--- src/rtl/pe_output_packer_pkg.sv ---
// Shared defaults and helpers for the PE output packer slice.
// PRECISION_OP and PACK_FACTOR normally come from common.vh. The guards below
// let this slice build on its own while still deferring to the global value.
`ifndef PRECISION_OP
`define PRECISION_OP 16
`endif
`ifndef PACK_FACTOR
`define PACK_FACTOR 2
`endif

package pe_output_packer_pkg;

  localparam int DEF_NUM_PE          = 4;
  localparam int DEF_OP_WIDTH        = `PRECISION_OP;
  localparam int DEF_PACK_FACTOR     = `PACK_FACTOR;
  localparam int DEF_FIFO_ADDR_WIDTH = 3;
  localparam int DEF_AF_MARGIN       = 2;

  // Width of a slot counter for n slots. It is never zero, so n==1 still
  // gets a legal 1-bit vector.
  function automatic int cnt_width(input int n);
    return (n <= 1) ? 1 : $clog2(n);
  endfunction

endpackage

--- src/rtl/pe_out_fifo.sv ---
// Generic first-word-fall-through FIFO. The head is visible on data_out while
// the FIFO is non-empty, and data_out reads as zero when it is empty.
module pe_out_fifo #(
  parameter int DATA_WIDTH = 129,
  parameter int ADDR_WIDTH = 3
) (
  input  logic                  clk,
  input  logic                  rst,
  input  logic                  clear,
  input  logic                  push,
  input  logic                  pop,
  input  logic [DATA_WIDTH-1:0] data_in,
  output logic [DATA_WIDTH-1:0] data_out,
  output logic                  full,
  output logic                  empty,
  output logic [ADDR_WIDTH:0]   count
);

  localparam logic [ADDR_WIDTH:0] FULL_CNT = {1'b1, {ADDR_WIDTH{1'b0}}};

  logic [DATA_WIDTH-1:0] mem [FULL_CNT];
  logic [ADDR_WIDTH-1:0] wr_ptr, rd_ptr;
  logic                  do_push, do_pop;

  assign full  = (count == FULL_CNT);
  assign empty = (count == '0);
  // A pop on an empty FIFO is ignored. A push into a full FIFO is allowed
  // only when a real pop frees a slot in the same cycle.
  assign do_pop  = pop && !empty;
  assign do_push = push && (!full || do_pop);

  assign data_out = empty ? '0 : mem[rd_ptr];

  // Pointer and occupancy bookkeeping.
  always_ff @(posedge clk or posedge rst) begin
    if (rst) begin
      wr_ptr <= '0;
      rd_ptr <= '0;
      count  <= '0;
    end else if (clear) begin
      wr_ptr <= '0;
      rd_ptr <= '0;
      count  <= '0;
    end else begin
      if (do_push) wr_ptr <= wr_ptr + 1'b1;
      if (do_pop)  rd_ptr <= rd_ptr + 1'b1;
      count <= count + (ADDR_WIDTH+1)'(do_push) - (ADDR_WIDTH+1)'(do_pop);
    end
  end

  // Storage has no reset. Stale entries are never visible because data_out
  // is masked while the FIFO is empty.
  always_ff @(posedge clk) begin
    if (do_push && !clear) mem[wr_ptr] <= data_in;
  end

endmodule

--- src/rtl/pe_output_packer.sv ---
// Packs PACK_FACTOR consecutive PE beats into one wide word. Each word is
// buffered in an FWFT FIFO and drained over valid/ready, and the block raises
// almost_full as back-pressure toward the PE controller.
module pe_output_packer
  import pe_output_packer_pkg::*;
#(
  parameter int NUM_PE             = DEF_NUM_PE,
  parameter int OP_WIDTH           = DEF_OP_WIDTH,
  parameter int PACK_FACTOR        = DEF_PACK_FACTOR,
  parameter int FIFO_ADDR_WIDTH    = DEF_FIFO_ADDR_WIDTH,
  parameter int ALMOST_FULL_MARGIN = DEF_AF_MARGIN
) (
  input  logic                                   clk,
  input  logic                                   reset,
  input  logic                                   clear,
  input  logic                                   in_valid,
  input  logic                                   in_last,
  input  logic [NUM_PE*OP_WIDTH-1:0]             in_data,
  output logic                                   almost_full,
  output logic                                   out_valid,
  input  logic                                   out_ready,
  output logic [NUM_PE*PACK_FACTOR*OP_WIDTH-1:0] out_data,
  output logic                                   out_last,
  output logic                                   overflow,
  output logic [15:0]                            word_count
);

  localparam int BEAT_W = NUM_PE * OP_WIDTH;
  localparam int WORD_W = BEAT_W * PACK_FACTOR;
  localparam int CNT_W  = cnt_width(PACK_FACTOR);
  localparam logic [CNT_W-1:0]         LAST_SLOT = CNT_W'(PACK_FACTOR - 1);
  localparam logic [FIFO_ADDR_WIDTH:0] AF_THRESH =
    (FIFO_ADDR_WIDTH+1)'((1 << FIFO_ADDR_WIDTH) - ALMOST_FULL_MARGIN);

  logic [CNT_W-1:0]                   pack_cnt;
  logic [PACK_FACTOR-1:0][BEAT_W-1:0] pack_reg, word_asm;
  logic                               word_done, push_req, pop_req, accept;
  logic                               fifo_full, fifo_empty;
  logic [FIFO_ADDR_WIDTH:0]           fifo_count, occ_next;
  logic [WORD_W:0]                    fifo_dout;

  // Assemble the outgoing word from the held slots plus the live beat. Slot
  // 0 sits in the LSBs, and unfilled slots stay zero because pack_reg is
  // cleared after every push.
  always_comb begin
    word_asm = pack_reg;
    for (int j = 0; j < PACK_FACTOR; j++)
      if (CNT_W'(j) == pack_cnt) word_asm[j] = in_data;
  end

  assign word_done = in_valid && ((pack_cnt == LAST_SLOT) || in_last);
  assign push_req  = word_done && !clear;
  assign pop_req   = out_valid && out_ready && !clear;
  // A full FIFO still takes the word when the head leaves in the same cycle.
  assign accept    = push_req && (!fifo_full || pop_req);
  assign occ_next  = fifo_count + (FIFO_ADDR_WIDTH+1)'(accept)
                                - (FIFO_ADDR_WIDTH+1)'(pop_req);

  pe_out_fifo #(
    .DATA_WIDTH (WORD_W + 1),
    .ADDR_WIDTH (FIFO_ADDR_WIDTH)
  ) u_fifo (
    .clk      (clk),
    .rst      (reset),
    .clear    (clear),
    .push     (accept),
    .pop      (pop_req),
    .data_in  ({in_last, word_asm}),
    .data_out (fifo_dout),
    .full     (fifo_full),
    .empty    (fifo_empty),
    .count    (fifo_count)
  );

  assign out_valid = !fifo_empty;
  assign out_data  = fifo_dout[WORD_W-1:0];
  assign out_last  = fifo_dout[WORD_W];

  // Slot counter and partial-word holding register.
  always_ff @(posedge clk or posedge reset) begin
    if (reset) begin
      pack_cnt <= '0;
      pack_reg <= '0;
    end else if (clear) begin
      pack_cnt <= '0;
      pack_reg <= '0;
    end else if (in_valid) begin
      if (word_done) begin
        pack_cnt <= '0;
        pack_reg <= '0;
      end else begin
        pack_reg[pack_cnt] <= in_data;
        pack_cnt           <= pack_cnt + 1'b1;
      end
    end
  end

  // Status flags and the accepted-word counter. The counter wraps naturally
  // at 16 bits.
  always_ff @(posedge clk or posedge reset) begin
    if (reset) begin
      overflow    <= 1'b0;
      almost_full <= 1'b0;
      word_count  <= '0;
    end else if (clear) begin
      overflow    <= 1'b0;
      almost_full <= 1'b0;
      word_count  <= '0;
    end else begin
      if (push_req && !accept) overflow <= 1'b1;
      if (accept) word_count <= word_count + 16'd1;
      almost_full <= (occ_next >= AF_THRESH);
    end
  end

endmodule

--- config.mk ---
export PLATFORM = ihp-sg13g2
export DESIGN_NAME = pe_output_packer
export DESIGN_NICKNAME = d
export VERILOG_FILES = /design/src/rtl/pe_output_packer_pkg.sv /design/src/rtl/pe_out_fifo.sv /design/src/rtl/pe_output_packer.sv
export SDC_FILE = /design/constraint.sdc
export NUM_CORES = 1
export LEC_CHECK = 0
export CORE_UTILIZATION = 29
export CTS_CLUSTER_SIZE = 8
export DETAILED_ROUTE_END_ITERATION = 12
export DONT_BUFFER_PORTS = 1
export HOLD_SLACK_MARGIN = 0.15
export PLACE_DENSITY = 0.44
export RECOVER_POWER = 50
export SLEW_MARGIN = 5
export SYNTH_ARGS = -nofsm -noshare
export SYNTH_HDL_FRONTEND = slang
export SYNTH_SLANG_ARGS = --single-unit
--- constraint.sdc ---
create_clock -name clk -period 4.6 [get_ports clk]
set_input_delay 0.92 -clock clk [delete_from_list [all_inputs] [get_ports clk]]
set_output_delay 0.92 -clock clk [all_outputs]
set_load 0.05 [all_outputs]
### Yosys cells after proc, flatten, opt, wreduce, memory -nomap -nowiden

Memory sizes are Yosys's and may differ from the RTL's.
Index checks and enable logic that the tools add are counted.

| word-level totals | value |
|---|---|
| flip-flop bits (word level) | 157 |
| bits in writable memories | 1,032 |
| bits of input ports | 70 |
| output and inout bits | 148 |
| logic and storage cells | 69 |
| memories | 1 |

Memories:

| name | depth | width | rd ports | clocked after Yosys merged registers in | write ports | line | RTL |
|---|---|---|---|---|---|---|---|
| u_fifo.mem | 8 | 129 | 1 | 0 | 1 | pe_out_fifo.sv:21 | `logic [DATA_WIDTH-1:0] mem [FULL_CNT];` |

| operators by class | value |
|---|---|
| $add $sub $neg | 8 |
| order comparisons | 3 |
| equality and inequality tests | 1 |
| muxes and demuxes | 24 |
| reduce and logical (&&, ||, !) cells | 23 |

Operator list:

| kind | number |
|---|---|
| $mux W128 | 3 |
| $mux W64 | 3 |
| $mux W129 | 1 |
| $bwmux W128 | 1 |
| $demux W64 S1 | 1 |
| $mux W16 | 2 |
| $add A16 B1 Y16 const B | 1 |
| $mux W3 | 4 |
| $logic_and A1 B1 Y1 | 10 |
| $reduce_bool A2 Y1 | 5 |
| $add A4 B1 Y4 | 2 |
| $mux W1 | 8 |
| $sub A4 B1 Y4 | 2 |
| $add A3 B1 Y3 const B | 2 |
| $eq A4 B4 Y1 const B | 1 |
| $ge A4 B3 Y1 const B | 1 |
| $logic_not A1 Y1 | 4 |
| $logic_not A4 Y1 | 1 |
| $mux W4 | 1 |
| $logic_or A1 B1 Y1 | 3 |
| $lt A1 B2 Y1 const B | 1 |
| $add A1 B1 Y1 const B | 1 |
| $ge A1 B1 Y1 const B | 1 |

### Longest topological paths before layout

Gate-level depths: netlist of run 1.

| logic depth | value |
|---|---|
| depth in word-level cells | 10 |
| gate-level depth with buffers | 11 |
| depth with buffers taken out | 5 |

### By module

Synthesis of run 1 repeated with hierarchy kept, for this count alone.

| second synthesis, totals | value |
|---|---|
| cells, all modules | 4,712 |
| area, all modules | 104,340.8 um2 |

By module, submodules not included:

| module | instances | cells each | area an instance (um2) | seq. area each (um2) |
|---|---|---|---|---|
| pe_out_fifo | 1 | 4,028 | 91,162.0 | 51,046.3 |
| pe_output_packer | 1 | 684 | 13,178.7 | 7,201.4 |

### Worst setup path after synthesis of run 1

OpenSTA, ideal clock, no wires.

| timing | value |
|---|---|
| path type | reg-to-output |
| start | register u_fifo.rd_ptr[2] |
| end | output out_data[119] |
| arrival time | 1.232 ns |
| required time | 3.680 ns |
| path slack | 2.448 ns |
| cell stages (with the launch flop) | 7 |
| buffers on the path | 3 |
| path through | dfrbpq_1 > buf_2 > buf_2 > buf_4 > mux4_1 > nand2_1 > a21oi_1 |

| on the way | value |
|---|---|
| cells in the longest elaborated chain, start to end | 2 |

RTL lines:

| item | line | RTL |
|---|---|---|
| start, declared | pe_out_fifo.sv:22 | `logic [ADDR_WIDTH-1:0] wr_ptr, rd_ptr;` |
| start signal, assigned | pe_out_fifo.sv:46 | `if (do_pop) rd_ptr <= rd_ptr + 1'b1;` |
| $mem_v2 Z8 W129 | n/a |  |
| $mux W129 | pe_out_fifo.sv:32 | `assign data_out = empty ? '0 : mem[rd_ptr];` |
| end, declared | pe_output_packer.sv:22 | `output logic [NUM_PE*PACK_FACTOR*OP_WIDTH-1:0] out_data,` |

No other way between the ends.

### Worst setup path in the final report of run 1

| timing | value |
|---|---|
| start | register u_fifo.rd_ptr[2] |
| end | output out_data[40] |

Same word-level chain as after synthesis.

==> results.yml, run 1 <==
timing:
  setup_viol: 0
  drv_fanout: 2
  slew_viol_final: 0
  rsz0062_at_grt: "no"
  finalHoldViolations: 0
  maxSlewHeadroom: 0.701
  worst_pin_slew_ns: 0.751
  period_share: 0.786
  skew_ns: 0.0125
  hold_ws_ns: 0.279
  fin_tns_setup_ns: 0
  fin_crit_ns: 3.62
  setup_ws_ns: 0.984
  max_freq_mhz: 277
finish:
  area_growth_pct: 12.4
  largest_register_ffs: 1032
  final_area_sq_mm: 0.118
  nets: 6634
  drive_above_1_share: 0.0695
clocking:
  postCtsHoldBufs: 0
  cts_inserted_buffers: 198
  postCtsSetupBuffers: 0
  clockBufferDepth: 4
  clk_pin_slew_ns: 0.03
  tritoncts: "built"
  htreeDepth: 5
  insertion_delay_ns: 0.45
  clock-sinks: 1189
  cts-root-buf: "buf_16"
  cts_resized: 0
floorplan:
  initial_core_util: 0.292
  placementRows: 158
  die_h_um: 636
  io_pins: 218
  die_area_sq_mm: 0.404
  dieWidth_um: 636
  tap-cell-count: 0
  core_sq_mm: 0.358
yosys:
  yosys_most_used_dff: "dfrbpq_1"
  syn-cell-area_sq_mm: 0.105
  yosys.area_share.xor_xnor: 0.00291
  synth_seq_cells: 1189
  synthSimpleGateAreaFrac: 0.127
  synth_cells: 5118
  synth_mux_area_frac: 0.0943
  ys_seq_area_frac: 0.557
  synth_comb_area_leader: "simple AND/OR/NAND/NOR gates"
  yosysUniqueCellTypes: 36
  synth-compound-area-share: 0.125
  yosysWarnings: 1
  syn_area_per_cell_sq_um: 20.4
global_routing:
  grt_overflow: 0
  grt_max_degree: 33
  first_global_vias: 40465
  track_usage: 0.0696
  antenna_found_initial: 4
  grt_first_pass_wirelength_um: 322000
route:
  ant_nets: 0
  drt_iter0_markers: 1426
  post_drt_wl_per_cell_um: 33.7
  vias: 38717
  drc_errors: 0
  routed_wl_um: 222000
  dr.pass1.iters: 5
  via_per_inst: 5.89
critical_path:
  arrival_ns: 2.70
  reg2reg_slack_ns: 1.67
  ff2ff_path_depth: 10
  timing_worst_setup_path_type: "reg2out"
  crit_chain: "buf_2 -> buf_1 -> buf_1 -> mux4_1 -> nand2b_1 -> a21oi_1"
  cp_max_fo: 8
  cp_slowest_cell: "buf_1"
  critPathLaunchType: "flop"
  cp_top_family: "buffers and inverters"
  crit_path_end_kind: "primary output"
  timing.rr.start: "u_fifo.count[0]"
  worst-path-buf-inv: 3
  cp.depth: 6
  cp_slowest_stage_delay_ns: 0.43
  cpMostUsedCell: "buf_1"
  critPathRequiredTime_ns: 3.68
  r2r-end: "u_fifo.mem[5][78]"
place:
  place_congestion: 0.462
  placed_cell_area_sq_mm: 0.108
  dp_hpwl_um: 171000
  dp_slack_ns: 0.916
  portBuffers: 0
run_status:
  violations: "fanout limit"
  outcome: "complete, but fails checks"
min_path:
  holdPathEnd: "u_fifo.mem[1][121]"
  min-delay-start: "u_fifo.mem[1][121]"
  worst_hold_path_type: "reg2reg"
  hold_depth: 2
power_and_ir_drop:
  power.total_mw: 27.3
  powerDensity_mw_per_mm2: 232
  ir_drop_uv: 10100
  leakagePower_nw: 15700
job:
  drv_cap: 0
layout make-up:
type	instances	area, sq um
inverters	8	49.0
diodes	1	5.44
flip-flops and latches	1189	58200
repair buffers	778	5800
clock buffers	209	9480
multi-input cells	3357	36500
tie cells	1032	7490
clock inverters	2	12.7
fillers	22957	241000
how the worst max path moves through the flow:
| stage | start | to | slack, ns |
|---|---|---|---|
| after floorplan | reset | almost_full | 0.80 |
| after global placement | clear | u_fifo.mem[5][79] | 0.95 |
| after detailed placement | clear | u_fifo.mem[5][78] | 0.92 |
| after CTS | u_fifo.rd_ptr[2] | out_data[41] | 0.72 |
| after global routing | u_fifo.rd_ptr[2] | out_data[44] | 0.58 |
| final | u_fifo.rd_ptr[2] | out_data[40] | 0.98 |
worst reg2reg max path: stages (launching register included):
cell and delay (ns):
dfrbpq_1 0.17, buf_1 0.15, nor3_1 0.11, a221oi_1 0.50, buf_1 0.27, nand4_1 0.63
buf_1 0.26, buf_1 0.27, buf_1 0.19, buf_1 0.15, o21ai_1 0.10
layer usage:
layer	GRT usage	up-vias	routed length, um
Metal5	0	-	67
Metal4	0.0000101	8	1340
Metal3	0.125	216	108000
Metal2	0.155	17899	112000
Metal1	-	20594	-
stage by stage:
step	utilization	instances
floorplan	-	6149
global placement	0.302	6364
detailed placement	0.302	6364
CTS	0.328	6575
global route	0.328	6575
finish	0.328	6576
Yosys cell counts, types with 2 or more instances:
master	number	area [sq um]
dfrbpq_1	1189	58200
o21ai_1	1168	10600
nand2_1	1097	7960
a21oi_1	267	2420
mux4_1	258	9830
nand2_2	204	2220
buf_1	191	1390
nand2b_1	133	1210
and2_1	130	1180
buf_2	127	1150
buf_16	106	4810
buf_4	87	1260
buf_8	52	1230
nor2_1	33	240
xor2_1	16	232
nand3_1	13	118
nand4_1	11	120
inv_1	6	32.7
xnor2_1	5	72.6
and4_1	3	43.5
nor2b_1	3	27.2
nor3_1	3	27.2
mux2_1	2	36.3
or3_1	2	25.4
logic make-up (layout without fill, tap and decap cells):
logic type | Yosys count | after routing
AOI/OAI and AO/OA | 1437 | 1437
xor gates and xnor gates | 21 | 21
buffers and inverters | 571 | 997
DFF | 1189 | 1189
muxes | 260 | 260
other | 1 | 1033
and+or+nand+nor | 1639 | 1639
placed cells by master (no fill, tap or decap), types with 2 or more instances in the layout:
cell / n
dfrbpq_1: 1189
o21ai_1: 1168
nand2_1: 1100
tiehi: 1032
buf_1: 735
a21oi_1: 267
mux4_1: 258
buf_16: 209
nand2_2: 201
nand2b_1: 133
and2_1: 130
buf_2: 34
nor2_1: 33
xor2_1: 16
nand3_1: 13
nand4_1: 11
inv_1: 8
buf_4: 6
xnor2_1: 5
nor3_1: 4
nor2b_1: 3
and4_1: 3
buf_8: 3
mux2_1: 2
or3_1: 2
report_power, final:
group          internal, mW  switching, mW
clock network          6.61           3.39
registers              15.0          0.268
logic                 0.726           1.23
total                  22.4           4.89
No activity file was read; power rests on OpenSTA's default activity.
==> run 2, diff against run 1 <==
--- a/config.mk
+++ b/config.mk
@@ -10,7 +10,7 @@
 export DETAILED_ROUTE_END_ITERATION = 12
 export DONT_BUFFER_PORTS = 1
 export HOLD_SLACK_MARGIN = 0.15
-export PLACE_DENSITY = 0.44
+export PLACE_DENSITY = 0.45
 export RECOVER_POWER = 50
 export SLEW_MARGIN = 5
 export SYNTH_ARGS = -nofsm -noshare
==> constraint.sdc (replaced) <==
create_clock -name clk -period 3.3 [get_ports clk]
set_input_delay 0.66 -clock clk [delete_from_list [all_inputs] [get_ports clk]]
set_output_delay 0.66 -clock clk [all_outputs]
set_load 0.05 [all_outputs]
==> results.yml, run 2 (synthesis results as in run 1) <==
clocking:
  htreeDepth: 5
  cts-root-buf: "buf_16"
  postCtsSetupBuffers: 0
  insertion_delay_ns: 0.44
  clockBufferDepth: 4
  tritoncts: "built"
  clock-sinks: 1189
  cts_inserted_buffers: 198
  clk_pin_slew_ns: 0.03
floorplan:
  initial_core_util: 0.292
  placementRows: 158
  io_pins: 218
  die_h_um: 636
  core_sq_mm: 0.358
  dieWidth_um: 636
  tap-cell-count: 0
  die_area_sq_mm: 0.404
timing:
  setup_viol: 0
  slew_viol_final: 0
  rsz0062_at_grt: "no"
  maxSlewHeadroom: 0.744
  skew_ns: 0.0114
  finalHoldViolations: 0
  max_freq_mhz: 348
  period_share: 0.871
  fin_crit_ns: 2.87
  fin_tns_setup_ns: 0
  worst_pin_slew_ns: 0.642
  setup_ws_ns: 0.425
  drv_fanout: 1
place:
  place_congestion: 0.467
  dp_slack_ns: 0.625
  placed_cell_area_sq_mm: 0.110
  dp_hpwl_um: 175000
  portBuffers: 0
finish:
  mostFrequentLayoutCells: "1189 x dfrbpq_1, 1168 x o21ai_1, 1108 x nand2_1, 1032 x tiehi, 768 x buf_1"
  largest_register_ffs: 1032
  layout_commonest_cell: "dfrbpq_1"
  final_area_sq_mm: 0.120
  area_growth_pct: 14.5
  drive_above_1_share: 0.0845
  nFillCells: 22854
  nets: 6790
route:
  top_layer: "Metal5"
  drc_errors: 0
  ant_nets: 0
  wl_metal4_um: 1310
  wl_metal2_um: 116000
  drt_iter0_markers: 1362
  dr.pass1.iters: 5
  post_drt_wl_per_cell_um: 33.5
  routed_wl_um: 226000
  via_per_inst: 5.86
  dr_wl_metal3_um: 109000
  vias: 39451
critical_path:
  cp_max_fo: 8
  arrival_ns: 2.21
  worst-path-buf-inv: 3
  cp_top_family: "buffers and inverters"
  cp_slowest_cell: "dfrbpq_1"
  crit_path_end_kind: "primary output"
  timing_worst_setup_path_type: "reg2out"
  cpMostUsedCell: "buf_1"
  critPathLaunchType: "flop"
  crit_chain: "buf_2 -> buf_1 -> mux4_1 -> nand2b_1 -> a21oi_1 -> buf_1"
  cp_slowest_stage_delay_ns: 0.46
  critPathRequiredTime_ns: 2.64
power_and_ir_drop:
  power.total_mw: 38.2
  p_sw_mw: 6.85
  power.internal_mw: 31.4
  clkPwrFrac: 0.365
  power.share.sequential: 0.558
  ir_drop_uv: 18900
  powerDensity_mw_per_mm2: 319
  pwr-share-comb: 0.077
  leakagePower_nw: 15600
  switching_share: 0.179
job:
  drv_cap: 0
run_status:
  violations: "fanout limit"
  outcome: "complete, but fails checks"
min_path:
  worst_hold_path_type: "reg2reg"
global_routing:
  grt_first_pass_wirelength_um: 328000
  grt_overflow: 0
  first_global_vias: 41332
  grt_max_degree: 19
  track_usage: 0.0708
  antenna_found_initial: 3
## run 2: cell count changes in the layout (fill, tap and decap cells not counted), sizes merged
cell and change:
buf +153, inv -2, antennanp +6, dlygate4sd3 +4
## run 2: worst paths after layout
check	from	to	slack (ns)	cells past startpoint
max in group asynchronous	reset	pack_reg[118]	1.61	5
worst min register to register	u_fifo.mem[2][0]	u_fifo.mem[2][0]	0.28	2
worst max register to register	u_fifo.count[0]	u_fifo.mem[1][85]	0.93	11
worst max-delay path	u_fifo.rd_ptr[2]	out_data[30]	0.43	6
worst min-delay path	u_fifo.mem[2][0]	u_fifo.mem[2][0]	0.28	2
min in group asynchronous	reset	pack_reg[31]	0.75	2
## run 2: power by group through the flow
stage	clock [mW]	combinational (mW)	sequential [mW]
finish	14.0	2.96	21.3
global route	14.7	3.31	21.4
CTS	14.2	3.01	21.3
detailed placement	0	2.99	21.5
global placement	0	2.97	21.5
floorplan	0	2.15	21.3
## run 2: worst reg2reg max path: cells and delay by family, from the launching register on
family	cells	stage delay (ns)
AO/OA/AOI/OAI	2	0.20
buffers and inverters	6	1.48
flip-flops	1	0.18
AND/OR/NAND/NOR	3	0.37
## run 2: per-layer routing
layer | GRT usage | up-vias
Metal5 | 0 | -
Metal4 | 0.000101 | 14
Metal3 | 0.127 | 212
Metal2 | 0.159 | 18317
Metal1 | - | 20908
## run 2: layout make-up
type	count	area (sq um)	area share
sequential	1189	58200	0.486
multi-input combinational	3357	36400	0.304
clock buffer	210	9500	0.0793
timing repair buffer	934	8020	0.0669
tie	1032	7490	0.0625
inverter	8	49.0	0.000409
antenna	7	38.1	0.000318
## run 2: what timing repair did
item | CTS | global route
setup endpoints to repair | 1 | 0
hold buffers | 4 | 0
hold endpoints to repair | 18 | 0
resized for setup | 1 | 0
## run 2: through the flow
stage / std cells / hold WS, ns / util
2_1_floorplan: 6149 / 0.261 / -
3_3_place_gp: 6513 / 0.270 / 0.308
3_5_place_dp: 6513 / 0.274 / 0.308
4_1_cts: 6727 / 0.187 / 0.335
5_1_grt: 6734 / 0.219 / 0.334
6_report: 6737 / 0.279 / 0.334
